Note: the PDK is modified. The flow below ran on IHP SG13G2 with a modified .lib file, in which the cells' delays, pin capacitances and power were randomly rescaled. The results are therefore not those of the original IHP SG13G2. The other PDK files (.lef, .gds, wire RC) are unchanged.

$ cat config.mk
export PLATFORM = ihp-sg13g2
export DESIGN_NAME = sonic_v1_15_pcs_eth_10g_mac_pause_scheduler
export DESIGN_NICKNAME = d
export VERILOG_FILES = /design/src/rtl/sonic_pause_pkg.sv /design/src/rtl/sonic_v1_15_pause_refresh_timer.sv /design/src/rtl/sonic_v1_15_pcs_eth_10g_mac_pause_scheduler.sv
export SDC_FILE = /design/constraint.sdc
export NUM_CORES = 1
export LEC_CHECK = 0
export BUFFER_PORTS_ARGS = -buffer_cell sg13g2_buf_4
export CAP_MARGIN = 20
export CORE_ASPECT_RATIO = 1.25
export CORE_MARGIN = 25
export CORE_UTILIZATION = 55
export CTS_CLUSTER_SIZE = 8
export DETAILED_ROUTE_END_ITERATION = 6
export GPL_TIMING_DRIVEN = 0
export LIB_FILES = /design/modified/sg13g2_stdcell_typ_1p20V_25C.lib
export PLACE_DENSITY_LB_ADDON = 0.05
export SYNTH_ARGS = -nofsm -noshare
export SYNTH_HDL_FRONTEND = slang
export SYNTH_HIERARCHICAL = 1
export SYNTH_SLANG_ARGS = --single-unit
export TNS_END_PERCENT = 5
$ cat constraint.sdc
create_clock -name clk -period 2 [get_ports clk]
set_input_delay 0.1 -clock clk [delete_from_list [all_inputs] [get_ports clk]]
set_output_delay 0.1 -clock clk [all_outputs]
set_load 0.1 [all_outputs]
$ cat src/rtl/sonic_pause_pkg.sv
// Shared types and constants for the 10G MAC pause-frame scheduler.
package sonic_pause_pkg;

  localparam int unsigned QUANTA_W_DEF  = 16;
  localparam int unsigned REFRESH_W_DEF = 16;
  localparam int unsigned XON_QUANTA    = 0;

  typedef enum logic [2:0] {
    IDLE      = 3'd0,
    XOFF_SEND = 3'd1,
    XOFF_HOLD = 3'd2,
    XON_SEND  = 3'd3,
    SW_SEND   = 3'd4
  } pause_state_e;

endpackage

$ cat src/rtl/sonic_v1_15_pause_refresh_timer.sv
// XOFF refresh down-counter: load, decrement, registered zero flag.
module sonic_v1_15_pause_refresh_timer #(
  parameter int unsigned W = 16
) (
  input  logic         clk,
  input  logic         reset,
  input  logic         load_i,
  input  logic [W-1:0] load_val_i,
  input  logic         dec_i,
  output logic         zero_o
);

  logic [W-1:0] count_q;
  logic         zero_q;

  // Load wins over decrement; the zero flag tracks the count it belongs to.
  always_ff @(posedge clk) begin
    if (reset) begin
      count_q <= '0;
      zero_q  <= 1'b1;
    end else if (load_i) begin
      count_q <= load_val_i;
      zero_q  <= (load_val_i == '0);
    end else if (dec_i && !zero_q) begin
      count_q <= count_q - W'(1);
      zero_q  <= (count_q == W'(1));
    end
  end

  assign zero_o = zero_q;

endmodule

$ cat src/rtl/sonic_v1_15_pcs_eth_10g_mac_pause_scheduler.sv
// Pause scheduler: arbitrates hardware XOFF/XON and software pause requests
// into a single Avalon-ST pause-length stream for the TX timing adapter.
module sonic_v1_15_pcs_eth_10g_mac_pause_scheduler
  import sonic_pause_pkg::*;
#(
  parameter int unsigned QUANTA_W  = QUANTA_W_DEF,
  parameter int unsigned REFRESH_W = REFRESH_W_DEF
) (
  input  logic                 clk,
  input  logic                 reset,
  input  logic                 cfg_enable,
  input  logic [QUANTA_W-1:0]  cfg_pause_quanta,
  input  logic [REFRESH_W-1:0] cfg_refresh_interval,
  input  logic                 hw_xoff_req,
  input  logic                 sw_pause_req,
  input  logic [QUANTA_W-1:0]  sw_pause_quanta,
  output logic                 sw_ack,
  output logic                 out_valid,
  output logic [QUANTA_W-1:0]  out_data,
  input  logic                 out_ready,
  output logic                 xoff_active,
  output logic [15:0]          pause_sent_cnt
);

  pause_state_e        state_q;
  logic                out_valid_q;
  logic [QUANTA_W-1:0] out_data_q;
  logic                sw_ack_q;
  logic                xoff_active_q;
  logic [15:0]         pause_cnt_q;
  logic [15:0]         pause_cnt_d;
  logic                sw_pend_q;
  logic [QUANTA_W-1:0] sw_quanta_q;

  logic hw_on;
  logic accept;
  logic tmr_load;
  logic tmr_dec;
  logic tmr_zero;

  assign hw_on    = cfg_enable & hw_xoff_req;
  assign accept   = out_valid_q & out_ready;
  assign tmr_load = (state_q == XOFF_SEND) & accept;
  assign tmr_dec  = (state_q == XOFF_HOLD) & hw_on & ~tmr_zero;

  sonic_v1_15_pause_refresh_timer #(
    .W (REFRESH_W)
  ) u_refresh_timer (
    .clk        (clk),
    .reset      (reset),
    .load_i     (tmr_load),
    .load_val_i (cfg_refresh_interval),
    .dec_i      (tmr_dec),
    .zero_o     (tmr_zero)
  );

  // Software request latch: a new request always wins over the clear on accept.
  always_ff @(posedge clk) begin
    if (reset) begin
      sw_pend_q   <= 1'b0;
      sw_quanta_q <= '0;
    end else if (sw_pause_req) begin
      sw_pend_q   <= 1'b1;
      sw_quanta_q <= sw_pause_quanta;
    end else if ((state_q == SW_SEND) && accept) begin
      sw_pend_q   <= 1'b0;
    end
  end

  // Scheduler FSM; valid/data are loaded on state entry and held until accepted.
  always_ff @(posedge clk) begin
    if (reset) begin
      state_q       <= IDLE;
      out_valid_q   <= 1'b0;
      out_data_q    <= '0;
      sw_ack_q      <= 1'b0;
      xoff_active_q <= 1'b0;
    end else begin
      sw_ack_q <= 1'b0;
      case (state_q)
        IDLE: begin
          if (hw_on) begin
            state_q       <= XOFF_SEND;
            out_valid_q   <= 1'b1;
            out_data_q    <= cfg_pause_quanta;
            xoff_active_q <= 1'b1;
          end else if (sw_pend_q) begin
            state_q     <= SW_SEND;
            out_valid_q <= 1'b1;
            out_data_q  <= sw_pause_req ? sw_pause_quanta : sw_quanta_q;
          end
        end
        XOFF_SEND: begin
          if (accept) begin
            state_q     <= XOFF_HOLD;
            out_valid_q <= 1'b0;
          end
        end
        XOFF_HOLD: begin
          if (!hw_on) begin
            state_q       <= XON_SEND;
            out_valid_q   <= 1'b1;
            out_data_q    <= QUANTA_W'(XON_QUANTA);
            xoff_active_q <= 1'b0;
          end else if (tmr_zero) begin
            state_q     <= XOFF_SEND;
            out_valid_q <= 1'b1;
            out_data_q  <= cfg_pause_quanta;
          end
        end
        XON_SEND: begin
          if (accept) begin
            state_q     <= IDLE;
            out_valid_q <= 1'b0;
          end
        end
        SW_SEND: begin
          if (accept) begin
            state_q     <= IDLE;
            out_valid_q <= 1'b0;
            sw_ack_q    <= 1'b1;
          end
        end
        default: begin
          state_q       <= IDLE;
          out_valid_q   <= 1'b0;
          xoff_active_q <= 1'b0;
        end
      endcase
    end
  end

  assign pause_cnt_d = pause_cnt_q + 16'd1;

  // Accepted-transfer counter, free-running wrap at 16 bits.
  always_ff @(posedge clk) begin
    if (reset) begin
      pause_cnt_q <= '0;
    end else if (accept) begin
      pause_cnt_q <= pause_cnt_d;
    end
  end

  assign sw_ack         = sw_ack_q;
  assign out_valid      = out_valid_q;
  assign out_data       = out_data_q;
  assign xoff_active    = xoff_active_q;
  assign pause_sent_cnt = pause_cnt_q;

endmodule
$ cat ihp-sg13g2_excerpts/config.mk
# From ihp-sg13g2/config.mk (excerpt)
# A value set with ?= is a default, which the design's own settings replace.
export DONT_USE_CELLS += \
sg13g2_lgcp_1 \
sg13g2_sighold \
sg13g2_slgcp_1 \
sg13g2_dfrbp_2
export IO_PLACER_V ?= Metal2
export IO_PLACER_H ?= Metal3
export CORE_MARGIN ?= 17.5
export PLACE_DENSITY ?= 0.65
export MIN_ROUTING_LAYER    ?= Metal2
export MAX_ROUTING_LAYER    ?= Metal5
$ cat ihp-sg13g2_excerpts/tech.lef
# From ihp-sg13g2/lef/sg13g2_tech.lef (excerpt)
LAYER Metal1
  TYPE ROUTING ;
  DIRECTION HORIZONTAL ;
  PITCH 0.42 ;
  WIDTH 0.16 ;
END Metal1
LAYER Metal2
  TYPE ROUTING ;
  DIRECTION VERTICAL ;
  PITCH 0.48 ;
  WIDTH 0.20 ;
END Metal2
LAYER Metal3
  TYPE ROUTING ;
  DIRECTION HORIZONTAL ;
  PITCH 0.42 ;
  WIDTH 0.20 ;
END Metal3
LAYER Metal4
  TYPE ROUTING ;
  DIRECTION VERTICAL ;
  PITCH 0.48 ;
  WIDTH 0.20 ;
END Metal4
LAYER Metal5
  TYPE ROUTING ;
  DIRECTION HORIZONTAL ;
  PITCH 0.42 ;
  WIDTH 0.20 ;
END Metal5
# From ihp-sg13g2/lef/sg13g2_stdcell.lef (excerpt)
SITE CoreSite
  CLASS CORE ;
  SIZE 0.48 BY 3.78 ;
END CoreSite
$ cat ihp-sg13g2_excerpts/setRC.tcl
# From ihp-sg13g2/setRC.tcl (excerpt)
# Resistance in kohm and capacitance in pF, per um of wire. Final timing uses extracted values instead.
set_layer_rc -layer Metal2 -resistance 2.53519E-03 -capacitance 1.69121E-04
set_layer_rc -layer Metal3 -resistance 1.54329E-03 -capacitance 1.82832E-04
set_layer_rc -layer Metal4 -resistance 6.31424E-04 -capacitance 1.66454E-04
set_layer_rc -layer Metal5 -resistance 6.84051E-04 -capacitance 8.57431E-05
set_wire_rc -signal -resistance 2.07259E-03 -capacitance 1.73072E-04
set_wire_rc -clock -resistance 2.48603E-03 -capacitance 1.44812E-04
$ cat ihp-sg13g2_excerpts/modified/cells.lib
/* modified .lib (not the original values) */
/* Excerpt of the modified library that the flow read. Cells: for some kinds of gate, the type with
   the most instances after synthesis of run 1. Some cells of the worst setup path after layout of
   run 1 are included. Some of that path's arcs have their delay table, with only the index points
   near the path's slews and loads. Where several tables fit an arc's edges, the slowest sets its
   delay; tables that set no delay on this path are left out. Further tables are examples, with
   their first few index points only. Other cells, attributes and tables are omitted. */
/* /design/modified/sg13g2_stdcell_typ_1p20V_25C.lib (modified) */
library (sg13g2_stdcell_typ_1p20V_25C) {
  delay_model : table_lookup;
  capacitive_load_unit (1,pf);
  leakage_power_unit : "1pW";
  time_unit : "1ns";
  voltage_unit : "1V";
  nom_voltage : 1.2;
  power_lut_template (POWER_7x7ds1) {
    variable_1 : input_transition_time;
    variable_2 : total_output_net_capacitance;
  }
  lu_table_template (TIMING_DELAY_7x7ds1) {
    variable_1 : input_net_transition;
    variable_2 : total_output_net_capacitance;
  }
  power_lut_template (passive_POWER_7x1ds1) {
    variable_1 : input_transition_time;
  }
  cell (sg13g2_a21oi_1) {
    area : 9.072;
    cell_leakage_power : 84.713;
    pin (Y) {
      direction : "output";
      function : "!((A1*A2)+B1)";
      timing () {
        related_pin : "B1";
        timing_sense : negative_unate;
        timing_type : combinational;
        when : "(A1 * !A2)";
        cell_fall (TIMING_DELAY_7x7ds1) {
          index_1 ("0.0186, 0.0966, 0.174");
          index_2 ("0.001, 0.0234, 0.039");
          values ( \
            "0.0162506, 0.0542778, 0.0796284", \
            "0.0321554, 0.0879818, 0.115546", \
            "0.040619, 0.113164, 0.14548" \
          );
        }
      }
      internal_power () {
        related_pin : "B1";
        rise_power (POWER_7x7ds1) {
          index_1 ("0.0186, 0.0966, 0.174");
          index_2 ("0.001, 0.0234");
          values ( \
            "0.00244731, 0.00293559", \
            "0.00238244, 0.00266401", \
            "0.00255049, 0.00258047" \
          );
        }
      }
    }
    pin (A1) {
      direction : "input";
      capacitance : 0.00277281;
    }
    pin (A2) {
      direction : "input";
      capacitance : 0.00280553;
    }
    pin (B1) {
      direction : "input";
      capacitance : 0.00264803;
    }
  }
  cell (sg13g2_and4_1) {
    area : 14.5152;
    cell_leakage_power : 118.489;
    pin (X) {
      direction : "output";
      function : "(A*B*C*D)";
      timing () {
        related_pin : "A";
        timing_sense : positive_unate;
        timing_type : combinational;
        cell_rise (TIMING_DELAY_7x7ds1) {
          index_1 ("0.0186, 0.0966, 0.174");
          index_2 ("0.001, 0.0234");
          values ( \
            "0.109232, 0.188784", \
            "0.138106, 0.218316", \
            "0.161688, 0.242779" \
          );
        }
      }
    }
    pin (A) {
      direction : "input";
      capacitance : 0.00286742;
    }
    pin (B) {
      direction : "input";
      capacitance : 0.00301991;
    }
    pin (C) {
      direction : "input";
      capacitance : 0.00301434;
    }
    pin (D) {
      direction : "input";
      capacitance : 0.00302397;
    }
  }
  cell (sg13g2_buf_1) {
    area : 7.2576;
    cell_leakage_power : 100.388;
    pin (X) {
      direction : "output";
      function : "A";
      timing () {
        related_pin : "A";
        timing_sense : positive_unate;
        timing_type : combinational;
        cell_fall (TIMING_DELAY_7x7ds1) {
          index_1 ("0.0186, 0.0966, 0.174, 0.3294");
          index_2 ("0.001, 0.0234, 0.039, 0.0648");
          values ( \
            "0.0363618, 0.0744448, 0.0985141, 0.138116", \
            "0.0589821, 0.0980738, 0.122189, 0.161822", \
            "0.0727405, 0.11279, 0.13698, 0.176719", \
            "0.0915803, 0.134266, 0.158391, 0.198174" \
          );
        }
      }
    }
    pin (A) {
      direction : "input";
      capacitance : 0.00237656;
    }
  }
  cell (sg13g2_dfrbpq_1) {
    area : 48.9888;
    cell_leakage_power : 311.415;
    pin (Q) {
      direction : "output";
      function : "IQ";
      timing () {
        related_pin : "CLK";
        timing_sense : non_unate;
        timing_type : rising_edge;
        cell_rise (TIMING_DELAY_7x7ds1) {
          index_1 ("0.0186, 0.0966, 0.174");
          index_2 ("0.0234, 0.039");
          values ( \
            "0.190538, 0.22779", \
            "0.223344, 0.260695", \
            "0.245315, 0.282657" \
          );
        }
      }
    }
    pin (CLK) {
      direction : "input";
      capacitance : 0.00249271;
      internal_power () {
        rise_power (passive_POWER_7x1ds1) {
          index_1 ("0.0186, 0.0966");
          values ( \
            "0.00894791, 0.00863501" \
          );
        }
      }
    }
    pin (D) {
      direction : "input";
      capacitance : 0.00127766;
    }
    pin (RESET_B) {
      direction : "input";
      capacitance : 0.00457799;
    }
    ff (IQ,IQN) {
      clear : "RESET_B'";
      clocked_on : "CLK";
      next_state : "D";
    }
  }
  cell (sg13g2_inv_1) {
    area : 5.4432;
    cell_leakage_power : 42.2121;
    pin (Y) {
      direction : "output";
      function : "!(A)";
      timing () {
        related_pin : "A";
        timing_sense : negative_unate;
        timing_type : combinational;
        cell_fall (TIMING_DELAY_7x7ds1) {
          index_1 ("0.174, 0.3294, 0.6408");
          index_2 ("0.0234, 0.039");
          values ( \
            "0.157971, 0.204019", \
            "0.210954, 0.270356", \
            "0.289216, 0.369703" \
          );
        }
      }
    }
    pin (A) {
      direction : "input";
      capacitance : 0.00263805;
    }
  }
  cell (sg13g2_mux2_1) {
    area : 18.144;
    cell_leakage_power : 224.168;
    pin (X) {
      direction : "output";
      function : "(!S*A0)+(S*A1)";
      timing () {
        related_pin : "A0";
        timing_sense : positive_unate;
        timing_type : combinational;
        cell_rise (TIMING_DELAY_7x7ds1) {
          index_1 ("0.0186, 0.0966, 0.174");
          index_2 ("0.001, 0.0234, 0.039");
          values ( \
            "0.102647, 0.1944, 0.252074", \
            "0.148788, 0.240974, 0.298773", \
            "0.180187, 0.273533, 0.331518" \
          );
        }
      }
      internal_power () {
        related_pin : "S";
        rise_power (POWER_7x7ds1) {
          index_1 ("0.0186, 0.0966, 0.174");
          index_2 ("0.001, 0.0234");
          values ( \
            "0.0108014, 0.0112543", \
            "0.0106927, 0.0111226", \
            "0.0106555, 0.0110012" \
          );
        }
      }
    }
    pin (A0) {
      direction : "input";
      capacitance : 0.00333666;
    }
    pin (A1) {
      direction : "input";
      capacitance : 0.00346153;
    }
    pin (S) {
      direction : "input";
      capacitance : 0.00606037;
    }
  }
  cell (sg13g2_nand2b_1) {
    area : 9.072;
    cell_leakage_power : 72.0261;
    pin (Y) {
      direction : "output";
      function : "!(!A_N*B)";
    }
    pin (A_N) {
      direction : "input";
      capacitance : 0.00213007;
    }
    pin (B) {
      direction : "input";
      capacitance : 0.0028741;
    }
  }
  cell (sg13g2_nand3_1) {
    area : 9.072;
    pin (Y) {
      direction : "output";
      function : "!(A*B*C)";
      timing () {
        related_pin : "B";
        timing_sense : negative_unate;
        timing_type : combinational;
        cell_fall (TIMING_DELAY_7x7ds1) {
          index_1 ("0.0966, 0.174, 0.3294");
          index_2 ("0.001, 0.0234");
          values ( \
            "0.103884, 0.292215", \
            "0.126332, 0.33354", \
            "0.1566, 0.40417" \
          );
        }
      }
    }
    pin (A) {
      direction : "input";
      capacitance : 0.00273578;
    }
    pin (B) {
      direction : "input";
      capacitance : 0.00285902;
    }
    pin (C) {
      direction : "input";
      capacitance : 0.00283021;
    }
  }
  cell (sg13g2_nor3_1) {
    area : 9.072;
    cell_leakage_power : 87.4774;
    pin (Y) {
      direction : "output";
      function : "!(A+B+C)";
      timing () {
        related_pin : "C";
        timing_sense : negative_unate;
        timing_type : combinational;
        cell_rise (TIMING_DELAY_7x7ds1) {
          index_1 ("0.174, 0.3294");
          index_2 ("0.0234, 0.039, 0.0648");
          values ( \
            "0.230422, 0.330313, 0.495588", \
            "0.274087, 0.377198, 0.54258" \
          );
        }
      }
    }
    pin (A) {
      direction : "input";
      capacitance : 0.0033723;
    }
    pin (B) {
      direction : "input";
      capacitance : 0.00338493;
    }
    pin (C) {
      direction : "input";
      capacitance : 0.00324661;
    }
  }
  cell (sg13g2_o21ai_1) {
    area : 9.072;
    cell_leakage_power : 117.775;
    pin (Y) {
      direction : "output";
      function : "!((A1+A2)*B1)";
      timing () {
        related_pin : "A1";
        timing_sense : negative_unate;
        timing_type : combinational;
        cell_rise (TIMING_DELAY_7x7ds1) {
          index_1 ("0.0186, 0.0966");
          index_2 ("0.001, 0.0234, 0.039");
          values ( \
            "0.046789, 0.156539, 0.231689", \
            "0.0667438, 0.179222, 0.25457" \
          );
        }
      }
    }
    pin (A1) {
      direction : "input";
      capacitance : 0.00380985;
    }
    pin (A2) {
      direction : "input";
      capacitance : 0.00377488;
    }
    pin (B1) {
      direction : "input";
      capacitance : 0.00362688;
    }
  }
  cell (sg13g2_or2_1) {
    area : 9.072;
    cell_leakage_power : 82.7244;
    pin (X) {
      direction : "output";
      function : "(A+B)";
      timing () {
        related_pin : "A";
        timing_sense : positive_unate;
        timing_type : combinational;
        cell_rise (TIMING_DELAY_7x7ds1) {
          index_1 ("0.0186, 0.0966, 0.174");
          index_2 ("0.001, 0.0234");
          values ( \
            "0.05073, 0.110107", \
            "0.0841774, 0.144025", \
            "0.105747, 0.166378" \
          );
        }
      }
    }
    pin (A) {
      direction : "input";
      capacitance : 0.00251812;
    }
    pin (B) {
      direction : "input";
      capacitance : 0.00234306;
    }
  }
  cell (sg13g2_tiehi) {
    area : 7.2576;
    cell_leakage_power : 64.4534;
    pin (L_HI) {
      direction : "output";
      function : "1";
    }
  }
  cell (sg13g2_xnor2_1) {
    area : 14.5152;
    cell_leakage_power : 196.715;
    pin (Y) {
      direction : "output";
      function : "!(A^B)";
      timing () {
        related_pin : "A";
        timing_sense : non_unate;
        timing_type : combinational;
        cell_rise (TIMING_DELAY_7x7ds1) {
          index_1 ("0.0186, 0.0966");
          index_2 ("0.001, 0.0234, 0.039");
          values ( \
            "0.0712589, 0.244204, 0.362015", \
            "0.107339, 0.286344, 0.404631" \
          );
        }
      }
    }
    pin (A) {
      direction : "input";
      capacitance : 0.00590288;
    }
    pin (B) {
      direction : "input";
      capacitance : 0.00534273;
    }
  }
}
The following results are with the modified .lib, not the original.
# ---- Word-level counts from Yosys, hierarchy flattened
# Cells that the tools add are included.
dict set report totals {
  input_bits 54
  wordCells 76
  n_memories 0
  romBits 0
  regBits 72
  mem_bits_rw 0
  latchBits 0
}
dict set report classes {
  n_div 0
  n_bitwise 8
  n_eq_ne 12
  shifts 0
  n_mux 29
  n_lt_le_gt_ge 0
  reduce_logical 15
  mul 0
  n_addsub 2
}
# op n
set op_table {}
lappend op_table {{$mux 16} 7}
lappend op_table {{$pmux 16 s2} 1}
lappend op_table {{$mux 3} 6}
lappend op_table {{$add 16x1->16 const B} 1}
lappend op_table {{$eq 16x1->1 const B} 1}
lappend op_table {{$logic_not 16->1} 1}
lappend op_table {{$sub 16x1->16 const B} 1}
lappend op_table {{$mux 1} 12}
lappend op_table {{$pmux 3 s4} 1}
lappend op_table {{$reduce_and 3->1} 3}
lappend op_table {{$eq 3x2->1 const B} 2}
lappend op_table {{$ne 2x2->1 const B} 3}
lappend op_table {{$pmux 1 s3} 2}
lappend op_table {{$reduce_bool 2->1} 3}
lappend op_table {{$and 1x1->1} 5}
lappend op_table {{$ne 2x1->1 const B} 2}
lappend op_table {{$reduce_and 4->1} 1}
lappend op_table {{$reduce_or 2->1} 2}
lappend op_table {{$eq 3x1->1 const B} 1}
lappend op_table {{$eq 3x3->1 const B} 1}
lappend op_table {{$logic_not 3->1} 1}
lappend op_table {{$ne 3x2->1 const B} 1}
lappend op_table {{$ne 3x3->1 const B} 1}
lappend op_table {{$not 1->1} 3}
lappend op_table {{3 further kinds} 4}

# ---- Longest topological paths before layout
# Gate-level depths: netlist of run 1.
dict set report depth {
  word_depth 6
  mapped_depth 10
  depth_no_buf 7
}

# ---- Hierarchy
# The synthesis of run 1 kept the hierarchy.
# module area_per_inst_um2 cells_per_inst n_inst seq_area_each_um2
set modules_own_cells {}
lappend modules_own_cells {sonic_v1_15_pcs_eth_10g_mac_pause_scheduler 4976.8 274 1 2694.4}
lappend modules_own_cells {sonic_v1_15_pause_refresh_timer 1970.4 133 1 832.8}

# ---- Worst setup path after synthesis of run 1
# OpenSTA, ideal clock, no wires.
dict set report synth_path {
  path_type {flip-flop to flip-flop}
  startpoint {reg out_valid_q (netlist: out_valid)}
  endpoint {reg u_refresh_timer.count_q[5]}
  path_slack_ns 0.541
  arrival_time_ns 1.355
  n_path_buf 2
  setup_time_ns 0.105
  synth_period_minus_slack_ns 1.459
  stages_incl_launch_ff 8
  path_cell_list {dfrbpq_1 -> nand3_1 -> nor3_1 -> inv_1 -> buf_1 -> buf_1 -> o21ai_1 -> a21oi_1}
}
dict set report synth_via {
  elab_chain_len 3
  word_cells_on_any_way 4
  classes_between {mux (1); bitwise (2); reduce/logical (1)}
}
# element line
set synth_lines {}
lappend synth_lines {{from (decl)} sonic_v1_15_pcs_eth_10g_mac_pause_scheduler.sv:26} ;# logic out_valid_q;
lappend synth_lines {{from (signal assigned)} sonic_v1_15_pcs_eth_10g_mac_pause_scheduler.sv:74} ;# out_valid_q <= 1'b0;
lappend synth_lines {{from (signal assigned)} sonic_v1_15_pcs_eth_10g_mac_pause_scheduler.sv:84} ;# out_valid_q <= 1'b1;
lappend synth_lines {{from (signal assigned)} sonic_v1_15_pcs_eth_10g_mac_pause_scheduler.sv:89} ;# out_valid_q <= 1'b1;
lappend synth_lines {{$and 1x1->1 *} sonic_v1_15_pcs_eth_10g_mac_pause_scheduler.sv:42} ;# assign accept = out_valid_q & out_ready;
lappend synth_lines {{$and 1x1->1 *} sonic_v1_15_pcs_eth_10g_mac_pause_scheduler.sv:43} ;# assign tmr_load = (state_q == XOFF_SEND) & accept;
lappend synth_lines {{net tmr_load} sonic_v1_15_pcs_eth_10g_mac_pause_scheduler.sv:37} ;# logic tmr_load;
lappend synth_lines {{$mux 16 / $reduce_bool 2->1 (equally long branches)} n/a}
lappend synth_lines {{to (signal assigned)} sonic_v1_15_pause_refresh_timer.sv:22} ;# count_q <= load_val_i;
lappend synth_lines {{to (signal assigned)} sonic_v1_15_pause_refresh_timer.sv:25} ;# count_q <= count_q - W'(1);
lappend synth_lines {{to (decl)} sonic_v1_15_pause_refresh_timer.sv:13} ;# logic [W-1:0] count_q;
# The timed path passes the listed nets; every way through them passes the cells marked *.
# A chain may end at the register's enable or synchronous reset.

# ---- Worst setup path in the final report of run 1
dict set report layout_path {
  startpoint {reg state_q[0]}
  endpoint {reg u_refresh_timer.count_q[9]}
}
dict set report layout_via {
  word_cells_on_any_way 8
  classes_between {eq/ne (2); mux (1); bitwise (3); reduce/logical (2)}
}
# element line
set layout_lines {}
lappend layout_lines {{from (decl)} sonic_v1_15_pcs_eth_10g_mac_pause_scheduler.sv:25} ;# pause_state_e state_q;
lappend layout_lines {{from (signal assigned)} sonic_v1_15_pcs_eth_10g_mac_pause_scheduler.sv:73} ;# state_q <= IDLE;
lappend layout_lines {{from (signal assigned)} sonic_v1_15_pcs_eth_10g_mac_pause_scheduler.sv:83} ;# state_q <= XOFF_SEND;
lappend layout_lines {{from (signal assigned)} sonic_v1_15_pcs_eth_10g_mac_pause_scheduler.sv:88} ;# state_q <= SW_SEND;
lappend layout_lines {{$eq 3x1->1 *} sonic_v1_15_pcs_eth_10g_mac_pause_scheduler.sv:43}
lappend layout_lines {{$and 1x1->1 *} sonic_v1_15_pcs_eth_10g_mac_pause_scheduler.sv:43}
lappend layout_lines {{net tmr_load} sonic_v1_15_pcs_eth_10g_mac_pause_scheduler.sv:37}
lappend layout_lines {{$mux 16 / $reduce_bool 2->1 (equally long branches)} n/a}
# Marks and branches as above.

# ---- Cells and area after synthesis of run 1, for the excerpt's cell types
# lib_cell n total_area_um2
set synth_cell_usage {}
lappend synth_cell_usage {dfrbpq_1 72 3527.2}
lappend synth_cell_usage {a21oi_1 38 344.7}
lappend synth_cell_usage {nor3_1 29 263.1}
lappend synth_cell_usage {buf_1 23 166.9}
lappend synth_cell_usage {nand2b_1 19 172.4}
lappend synth_cell_usage {mux2_1 18 326.6}
lappend synth_cell_usage {nand3_1 16 145.2}
lappend synth_cell_usage {o21ai_1 15 136.1}
lappend synth_cell_usage {xnor2_1 13 188.7}
lappend synth_cell_usage {inv_1 12 65.3}
lappend synth_cell_usage {or2_1 6 54.4}
lappend synth_cell_usage {and4_1 5 72.6}
lappend synth_cell_usage {tiehi 2 14.5}
lappend synth_cell_usage {{other types (18)} 139 1469.6}
lappend synth_cell_usage {{all cells} 407 6947.3}

# ---- Slew, load and delay along the final worst setup path of run 1
# Loads are pin plus wire capacitance. Wire resistance can move a delay away from a plain table lookup.
dict set report layout_launch {
  path_type {flip-flop to flip-flop}
  launch_clock_arrival_ns 0.2190
}
# lib_cell arc edge_in_out wire_delay_in_ns input_transition_ns fanout load_cap_pF cell_delay_ns t_out_ns
set layout_path_arcs {}
lappend layout_path_arcs {dfrbpq_1 CLK->Q rise->rise 0.0000 0.0204 7 0.0371 0.2236 0.4426}
lappend layout_path_arcs {nand3_1 B->Y rise->fall 0.0008 0.1339 4 0.0167 0.2532 0.6965}
lappend layout_path_arcs {nor3_1 C->Y fall->rise 0.0002 0.2184 6 0.0312 0.2931 0.9898}
lappend layout_path_arcs {inv_1 A->Y rise->fall 0.0006 0.3065 7 0.0269 0.2158 1.2062}
lappend layout_path_arcs {buf_1 A->X fall->fall 0.0002 0.1524 3 0.0148 0.0933 1.2997}
lappend layout_path_arcs {buf_1 A->X fall->fall 0.0001 0.0393 8 0.0429 0.1103 1.4101}
lappend layout_path_arcs {buf_1 A->X fall->fall 0.0010 0.0948 3 0.0109 0.0757 1.4868}
lappend layout_path_arcs {buf_1 A->X fall->fall 0.0000 0.0303 8 0.0404 0.1036 1.5905}
lappend layout_path_arcs {o21ai_1 A1->Y fall->rise 0.0003 0.0895 1 0.0037 0.0785 1.6693}
lappend layout_path_arcs {a21oi_1 B1->Y rise->fall 0.0000 0.0539 1 0.0050 0.0316 1.7010}
dict set report layout_path_end {
  arrival_time_ns 1.7010
  required_ns 2.1167
  path_slack_ns 0.4156
}

The following results are with the modified .lib, not the original.
==> impl_metrics.toml, run 1 <==
[critical_path]
endpoint_kind = "flop"
required_ns = 2.12
start_kind = "flop"
critPathArrivalTime_ns = 1.70
crit_type = "flop to flop"
crit_fanout = 8

[grt]
busiest_layer = "Metal2"
antenna_found_initial = 0
grt_pass1_vias = 3598
grt_pass1_wl_mm = 24.27
grtUsagemetal2_pct = 21.79
gr-total-overflow = 0
grtUsagemetal3_pct = 11.92
metal4_usage_pct = 0.3074
grt_use_total_pct = 8.250
grt_max_degree = 17

[floorplan]
ioPinCount = 89
die-area_um2 = 26440
die_h_um = 175.7
chipWidth_um = 150.5
core_area_um2 = 12080
initial_core_util_pct = 57.53
rows = 32
taps = 0

[routing]
dr_total_vias = 3569
firstDrtPassIters = 6
wl_per_cell_um = 25.34
drt_iter0_markers = 316
ant_nets = 0
routed_wl_mm = 15.51
via_per_inst = 5.832
drc_errors = 0

[power_and_ir_drop]
p_leak_nw = 223.1
ir_drop_mv = 3.317
power_density_nw_per_um2 = 344.7

[yosys]
yosysTopAreaCell = "dfrbpq_1"
synth.top_cell.area_share_pct = 50.77
ys_ff_latch = 72
synthFlopType = "dfrbpq_1"
synth_area_per_cell_um2 = 17.07
syn_inst = 407
ys_seq_area_share_pct = 50.77
ys_types = 31
synth_area_um2 = 6947
yosys_warnings = 4
ys_top_cells_by_area = "dfrbpq_1, a21oi_1, mux2_1"

[timing]
final_max_slew_viol_count = 0
fin_skew_ns = 0.005681
final.setup.tns_ns = 0
period_share_pct = 79.22
hold_slack_ns = 0.01434
period_needed_ns = 1.584
rsz0062_at_grt = "false"
max_freq_mhz = 631.2
finalSetupViolations = 0
fanout_violations = 1
finalHoldViolations = 0
relSlewSlack_pct = 86.26
worst_pin_slew_ns = 0.3446

[final_layout]
final_cells = 612
syn2layout_area_growth_pct = 34.16
layout-drive-gt1-share_pct = 18.30
layout_commonest_cell = "buf_4"
diodes = 0
utilization_pct = 77.18
final_cell_mix = "buf_4, dfrbpq_1, tiehi"
nets = 660

[clocking]
cts_buffers = 17
clockRootBuffer = "buf_4"
ctsResizeCount = 0
hold_buffers = 0
htreeDepth = 4
clock_latency_ns = 0.22
cts_sinks = 72
cts.clk_slew.worst_paths_ns = 0.02
cts_tree = "built"
cts_setup_buffers = 0
cts_max_path_buffers = 2

[placed_design]
placedCellCount = 587
gp_congestion = 0.4943
dp_hpwl_mm = 12.32
io_buffers = 87

[run_status]
outcome = "finished with violations"
violations = "fanout limit"

[flow_run]
maxCapViolCount = 0

[hold_path]
hp-class = "primary input to flop"
## worst max-delay path, cell delays in order (launching register included)
cell      delay, ns
dfrbpq_1       0.22
nand3_1        0.25
nor3_1         0.29
inv_1          0.22
buf_1          0.09
buf_1          0.11
buf_1          0.08
buf_1          0.10
o21ai_1        0.08
a21oi_1        0.03
## flip-flops by register name, indices dropped and copies added (netlist names)
register,flops
out_valid,1
sw_quanta_q,16
xoff_active,1
sw_pend_q,1
pause_sent_cnt,16
u_refresh_timer/zero_o,1
state_q,3
sw_ack,1
out_data,16
u_refresh_timer/count_q,16
## power by group
group | internal, mW | switching [mW]
Clock | 0.558 | 0.380
Sequential | 1.67 | 0.0367
Combinational | 0.195 | 0.375
## synthesized netlist by cell type (13+ instances only)
cell type,instances
nor4_1,15
o21ai_1,15
nor2_1,28
nand3_1,16
nor3_1,29
nand2b_1,19
mux2_1,18
a21oi_1,38
nor2b_1,23
buf_1,23
a221oi_1,19
dfrbpq_1,72
xnor2_1,13
## layer usage
metal	wire [um]	up-vias
Metal1	-	1859
Metal2	8426	1596
Metal3	6420	114
Metal4	660	0
Metal5	0	-
## through the flow
stage	power [mW]	worst slack, ns	instance area [um2]
final	3.213	0.4157	9321
after global routing	3.332	0.2178	9321
after CTS	3.227	0.4275	9321
after detailed placement	2.282	0.3081	8885
after global placement	2.255	0.4686	8718
after floorplan	2.082	0.5405	7455
## layout make-up
| type | count | area [um2] |
|---|---|---|
| Fill cell | 525 | 2756 |
| Clock inverter | 8 | 43.55 |
| Inverter | 12 | 65.32 |
| Sequential cell | 72 | 3527 |
| Clock buffer | 17 | 391.9 |
| Multi-Input combinational cell | 296 | 3155 |
| Timing Repair Buffer | 110 | 1430 |
| Buffer | 25 | 185.1 |
| Tie cell | 72 | 522.5 |
## kinds of logic (layout without fill, tap and decap cells)
logic type      count (synthesis)  in the layout  share of synthesized area (%)
compound gates                 78             78                          11.93
xor+xnor                       21             21                          4.388
buf+inv                        37            172                          3.604
flops                          72             72                          50.77
mux                            18             18                          4.701
other cells                     2             72                         0.2089
simple gates                  179            179                          24.39
## worst paths after layout
kind	start	end	slack, ns	cells after the start
max reg2reg	state_q[0]$_SDFFE_PP0P_	u_refresh_timer/count_q[9]$_SDFFE_PP0P_	0.42	9
min reg2reg	out_data[15]$_SDFFE_PP0P_	out_data[15]$_SDFFE_PP0P_	0.23	2
max	state_q[0]$_SDFFE_PP0P_	u_refresh_timer/count_q[9]$_SDFFE_PP0P_	0.42	9
min	cfg_refresh_interval[12]	u_refresh_timer/count_q[12]$_SDFFE_PP0P_	0.01	3
Power figures use the tool's default switching activity.
==> inputs of run 2 (changes only) <==
Clock period 2 ns to 1.6 ns, I/O delays scaled along.
The following results are with the modified .lib, not the original.
==> impl_metrics.toml, run 2 (same netlist as run 1, synthesis figures left out) <==
[run_status]
outcome = "finished with violations"
violations = "fanout limit"

[routing]
drc_errors = 0
top_layer_used = "Metal5"
via_per_inst = 5.816
drt_iter0_markers = 360
wl_metal3_mm = 6.446
firstDrtPassIters = 4
metal4WireLength_um = 882
dr_total_vias = 3629
wl_per_cell_um = 25.21
routed_wl_mm = 15.73
ant_nets = 0
wl_metal2_mm = 8.381

[final_layout]
syn2layout_area_growth_pct = 36.85
layout-drive-gt1-share_pct = 18.27
diodes = 0
seq_area_um2 = 3527
layout_commonest_cell = "buf_4"
final_cell_area_um2 = 9507
utilization_pct = 78.73
nFillCells = 510
nets = 672
final_cell_mix = "buf_4, dfrbpq_1, tiehi"
multi_input_area_um2 = 3163

[clocking]
cts_max_path_buffers = 2
cts_tree = "built"
cts_sinks = 72
clock_latency_ns = 0.22
clockRootBuffer = "buf_4"
cts_buffers = 17
cts.clk_slew.worst_paths_ns = 0.02
htreeDepth = 4

[critical_path]
start_kind = "primary input"
crit_type = "primary input to flop"
critPathArrivalTime_ns = 1.56
required_ns = 1.71
crit_fanout = 8
endpoint_kind = "flop"
reg2reg_depth = 10

[flow_run]
maxCapViolCount = 0

[timing]
max_freq_mhz = 688.4
finalSetupViolations = 0
period_needed_ns = 1.453
final_max_slew_viol_count = 0
finalHoldViolations = 0
final.setup.tns_ns = 0
rsz0062_at_grt = "false"
period_share_pct = 90.79
fin_skew_ns = 0.004000
worst_pin_slew_ns = 0.3462
relSlewSlack_pct = 86.19
fanout_violations = 1

[power_and_ir_drop]
ir_drop_mv = 5.127
p_leak_nw = 213.9
p_total_mw = 4.026
power_density_nw_per_um2 = 423.5

[floorplan]
die_h_um = 175.7
initial_core_util_pct = 57.53
die-area_um2 = 26440
chipWidth_um = 150.5
rows = 32
core_area_um2 = 12080
taps = 0
ioPinCount = 89

[placed_design]
placed_area_um2 = 8885
dp_hpwl_mm = 12.32
gp_congestion = 0.4943
io_buffers = 87

[hold_path]
hp-class = "primary input to flop"
hold_path_depth = 3

[grt]
grt_use_total_pct = 8.307
grt_pass1_vias = 3641
antenna_found_initial = 0
gr-total-overflow = 0
grt_pass1_wl_mm = 24.51
grt_max_degree = 17
==> run 2: cell count changes in the layout (fill, tap and decap cells not counted), sizes merged <==
cell | previous run | this run
buf | 152 | 154
dlygate4sd3 | 0 | 10
==> run 2: stage by stage <==
| stage | worst slack [ns] | hold WS (ns) | cells |
|---|---|---|---|
| global placement | 0.08859 | 0.2166 | 564 |
| floorplan | 0.1405 | 0.1634 | 477 |
| global route | 0.01806 | 0.002851 | 624 |
| finish | 0.1474 | 0.01249 | 624 |
| CTS | 0.02754 | 0.0009426 | 621 |
| detailed placement | -0.07193 | 0.2148 | 587 |
==> run 2: report_power, final <==
| group | internal [mW] | total (mW) | switching, mW |
|---|---|---|---|
| Sequential | 2.09 | 2.13 | 0.0457 |
| Combinational | 0.256 | 0.729 | 0.473 |
| Clock | 0.697 | 1.17 | 0.468 |
==> run 2: worst max-delay path: stages <==
cell	delay [ns]
buf_4	0.05
and2_1	0.12
buf_1	0.08
buf_1	0.12
buf_1	0.10
buf_1	0.14
nand2_1	0.13
nor2_1	0.09
nor2b_2	0.15
and3_1	0.13
buf_2	0.06
buf_1	0.11
nand3b_1	0.14
nand3_1	0.08
==> run 2: final cells by class <==
class                      instances  area share [%]
clock buffer                      17           4.122
timing repair buffer             122           16.93
sequential                        72           37.10
tie                               72           5.496
buffer                            25           1.947
multi-input combinational        296           33.26
clock inverter                     8          0.4580
inverter                          12          0.6870
==> run 2: timing repair <==
| action | in CTS | in global routing |
|---|---|---|
| hold buffers | 9 | 1 |
| setup buffers | 0 | 2 |
| endpoints found under the hold margin | 9 | 1 |
| resized for setup | 0 | 1 |
| endpoints found under the setup margin | 0 | 9 |
==> run 2: final timing paths <==
path / endpoint / slack (ns) / start
worst min register to register: out_data[15]$_SDFFE_PP0P_ / 0.23 / out_data[15]$_SDFFE_PP0P_
worst min-delay path: u_refresh_timer/count_q[9]$_SDFFE_PP0P_ / 0.01 / cfg_refresh_interval[9]
worst max register to register: u_refresh_timer/count_q[9]$_SDFFE_PP0P_ / 0.24 / state_q[0]$_SDFFE_PP0P_
worst max-delay path: u_refresh_timer/count_q[7]$_SDFFE_PP0P_ / 0.15 / hw_xoff_req
==> run 2: routing by layer <==
metal	vias up	GRT usage, %
Metal3	134	11.98
Metal1	1885	-
Metal4	2	0.3074
Metal2	1608	21.98
Metal5	-	0
==> inputs of run 3 (changes only) <==
Settings changed: SYNTH_HIERARCHICAL 1 to unset.
The following results are with the modified .lib, not the original.
==> impl_metrics.toml, run 3 <==
[hold_path]
hp-class = "primary input to flop"
min_from = "cfg_refresh_interval[14]"

[placed_design]
gp_congestion = 0.5498
io_buffers = 86
dp_hpwl_mm = 12.57

[yosys]
ys_ff_latch = 72
synth_mux_area_share_pct = 4.764
synth_compound_area_share_pct = 6.538
synthMostInstantiatedCell = "dfrbpq_1"
yosys_warnings = 1
synth.top_cell.area_share_pct = 51.46
synth_comb_area_leader = "simple AND/OR/NAND/NOR gates"
synthXorXnorAreaFrac_pct = 4.659
ys_types = 32
synth_area_um2 = 6855
ys_top_cells_by_area = "dfrbpq_1, nor2_1, mux2_1"
ys_seq_area_share_pct = 51.46
yosysTopAreaCell = "dfrbpq_1"
synth_area_per_cell_um2 = 16.88
syn_inst = 406
synthFlopType = "dfrbpq_1"
yosys.area_share.simple_pct = 28.51
synth_commonest_cells = "dfrbpq_1, nor2_1, nand2_1"

[floorplan]
taps = 0
core_area_um2 = 12020
ioPinCount = 89
die_h_um = 174.8
initial_core_util_pct = 57.04
die-area_um2 = 26200
rows = 32
chipWidth_um = 149.9

[final_layout]
nFillCells = 498
seq_area_um2 = 3527
layout_commonest_cell = "buf_4"
diodes = 0
layout-drive-gt1-share_pct = 18.23
multi_input_area_um2 = 3048
nets = 668
final_cell_mix = "buf_4, dfrbpq_1, tiehi"
syn2layout_area_growth_pct = 36.39

[routing]
firstDrtPassIters = 4
via_per_inst = 5.660
wl_metal2_mm = 8.823
drt_iter0_markers = 236
dr_total_vias = 3509
routed_wl_mm = 15.65
wl_metal3_mm = 5.999
wl_per_cell_um = 25.25
ant_nets = 0
drc_errors = 0
metal4WireLength_um = 832

[grt]
grt_use_total_pct = 8.388
grt_max_degree = 17
gr-total-overflow = 0
grt_pass1_vias = 3476
antenna_found_initial = 0
grt_pass1_wl_mm = 24.03
busiest_layer = "Metal2"
grtUsagemetal2_pct = 23.01
grtUsagemetal3_pct = 11.48
metal4_usage_pct = 0.2597

[timing]
final.setup.tns_ns = 0
period_share_pct = 76.36
finalHoldViolations = 0
finalSetupViolations = 0
rsz0062_at_grt = "false"
final_max_slew_viol_count = 0
fanout_violations = 1
fin_skew_ns = 0.003782
relSlewSlack_pct = 87.63
worst_pin_slew_ns = 0.3102
max_freq_mhz = 818.4
period_needed_ns = 1.222

[clocking]
cts.clk_slew.worst_paths_ns = 0.02
cts_buffers = 17
clockRootBuffer = "buf_4"
cts_max_path_buffers = 2
htreeDepth = 4
clock_latency_ns = 0.22
cts_setup_buffers = 0
cts_tree = "built"
cts_sinks = 72

[critical_path]
reg2reg_from = "out_valid$_SDFFE_PP0P_"
crit_fanout = 8
endpoint_kind = "flop"
crit_top_cell = "buf_4"
crit_family = "simple AND/OR/NAND/NOR gates"
start_kind = "flop"
critPathMaxStageDelay_ns = 0.18
crit_buf_inv = 3
crit_chain = "and2_1, buf_4, buf_1, and4_1, buf_4, nand4_1, xor2_1, nor2_1"
crit_type = "flop to flop"
required_ns = 1.72
crit_path_top_delay_cell = "and4_1"
critPathArrivalTime_ns = 1.34
crit_start = "out_valid$_SDFFE_PP0P_"

[power_and_ir_drop]
power_density_nw_per_um2 = 422.6
p_total_mw = 3.951
ir_drop_mv = 4.417
p_leak_nw = 224.6

[run_status]
violations = "fanout limit"
outcome = "finished with violations"

[flow_run]
maxCapViolCount = 0
## run 3: cells by family (layout without fill, tap and decap cells)
group / Yosys count / count (layout)
buf+inv: 34 / 177
flops: 72 / 72
mux: 18 / 18
simple gates: 212 / 212
other cells: 1 / 72
compound gates: 47 / 47
xor+xnor: 22 / 22
## run 3: path summary, 6_finish.rpt
path	to	slack (ns)	cells after the start
setup reg to reg	pause_sent_cnt[12]$_SDFFE_PP0P_	0.38	8
hold / removal	u_refresh_timer.count_q[14]$_SDFFE_PP0P_	0.01	3
hold reg to reg	out_data[14]$_SDFFE_PP0P_	0.25	2
setup / recovery	pause_sent_cnt[12]$_SDFFE_PP0P_	0.38	8
## run 3: area by class of cell
type                       instances  area share [%]
sequential                        72           37.73
multi-input combinational        299           32.60
timing repair buffer             118           16.51
tie                               72           5.589
clock buffer                      17           4.192
buffer                            27           2.503
clock inverter                     8          0.4657
inverter                           7          0.4075
## run 3: power breakdown
part / switching (mW) / internal, mW / total [mW]
registers: 0.0363 / 2.07 / 2.11
clock network: 0.483 / 0.697 / 1.18
logic: 0.428 / 0.231 / 0.660
total: 0.948 / 3.00 / 3.95
## run 3: worst reg2reg max path, delay by kind of cell (launching register included)
kind / cells / stage delay [ns]
simple gates: 4 / 0.51
xor+xnor: 1 / 0.18
buf+inv: 3 / 0.26
flops: 1 / 0.17
## run 3: through the flow
stage	setup WS, ns	cells	instance area, um2	hold slack (ns)	util (%)
global route	0.3068	620	9350	0.0006396	77.79
global placement	0.4649	563	8618	0.2276	71.71
floorplan	0.2154	477	7370	0.1785	-
detailed placement	0.3888	588	8800	0.2159	73.22
finish	0.3782	620	9350	0.01322	77.79
CTS	0.3735	619	9333	0.003236	77.66
## run 3: what timing repair did
item	CTS	global route
hold buffers	6	1
gates resized for setup	0	0
hold endpoints to repair	6	1
## run 3: per-layer routing
metal   up-vias  part of all wire [%]
Metal5        -                     0
Metal4        0                   5.3
Metal3      162                    38
Metal2     1525                    56
Metal1     1822                     -
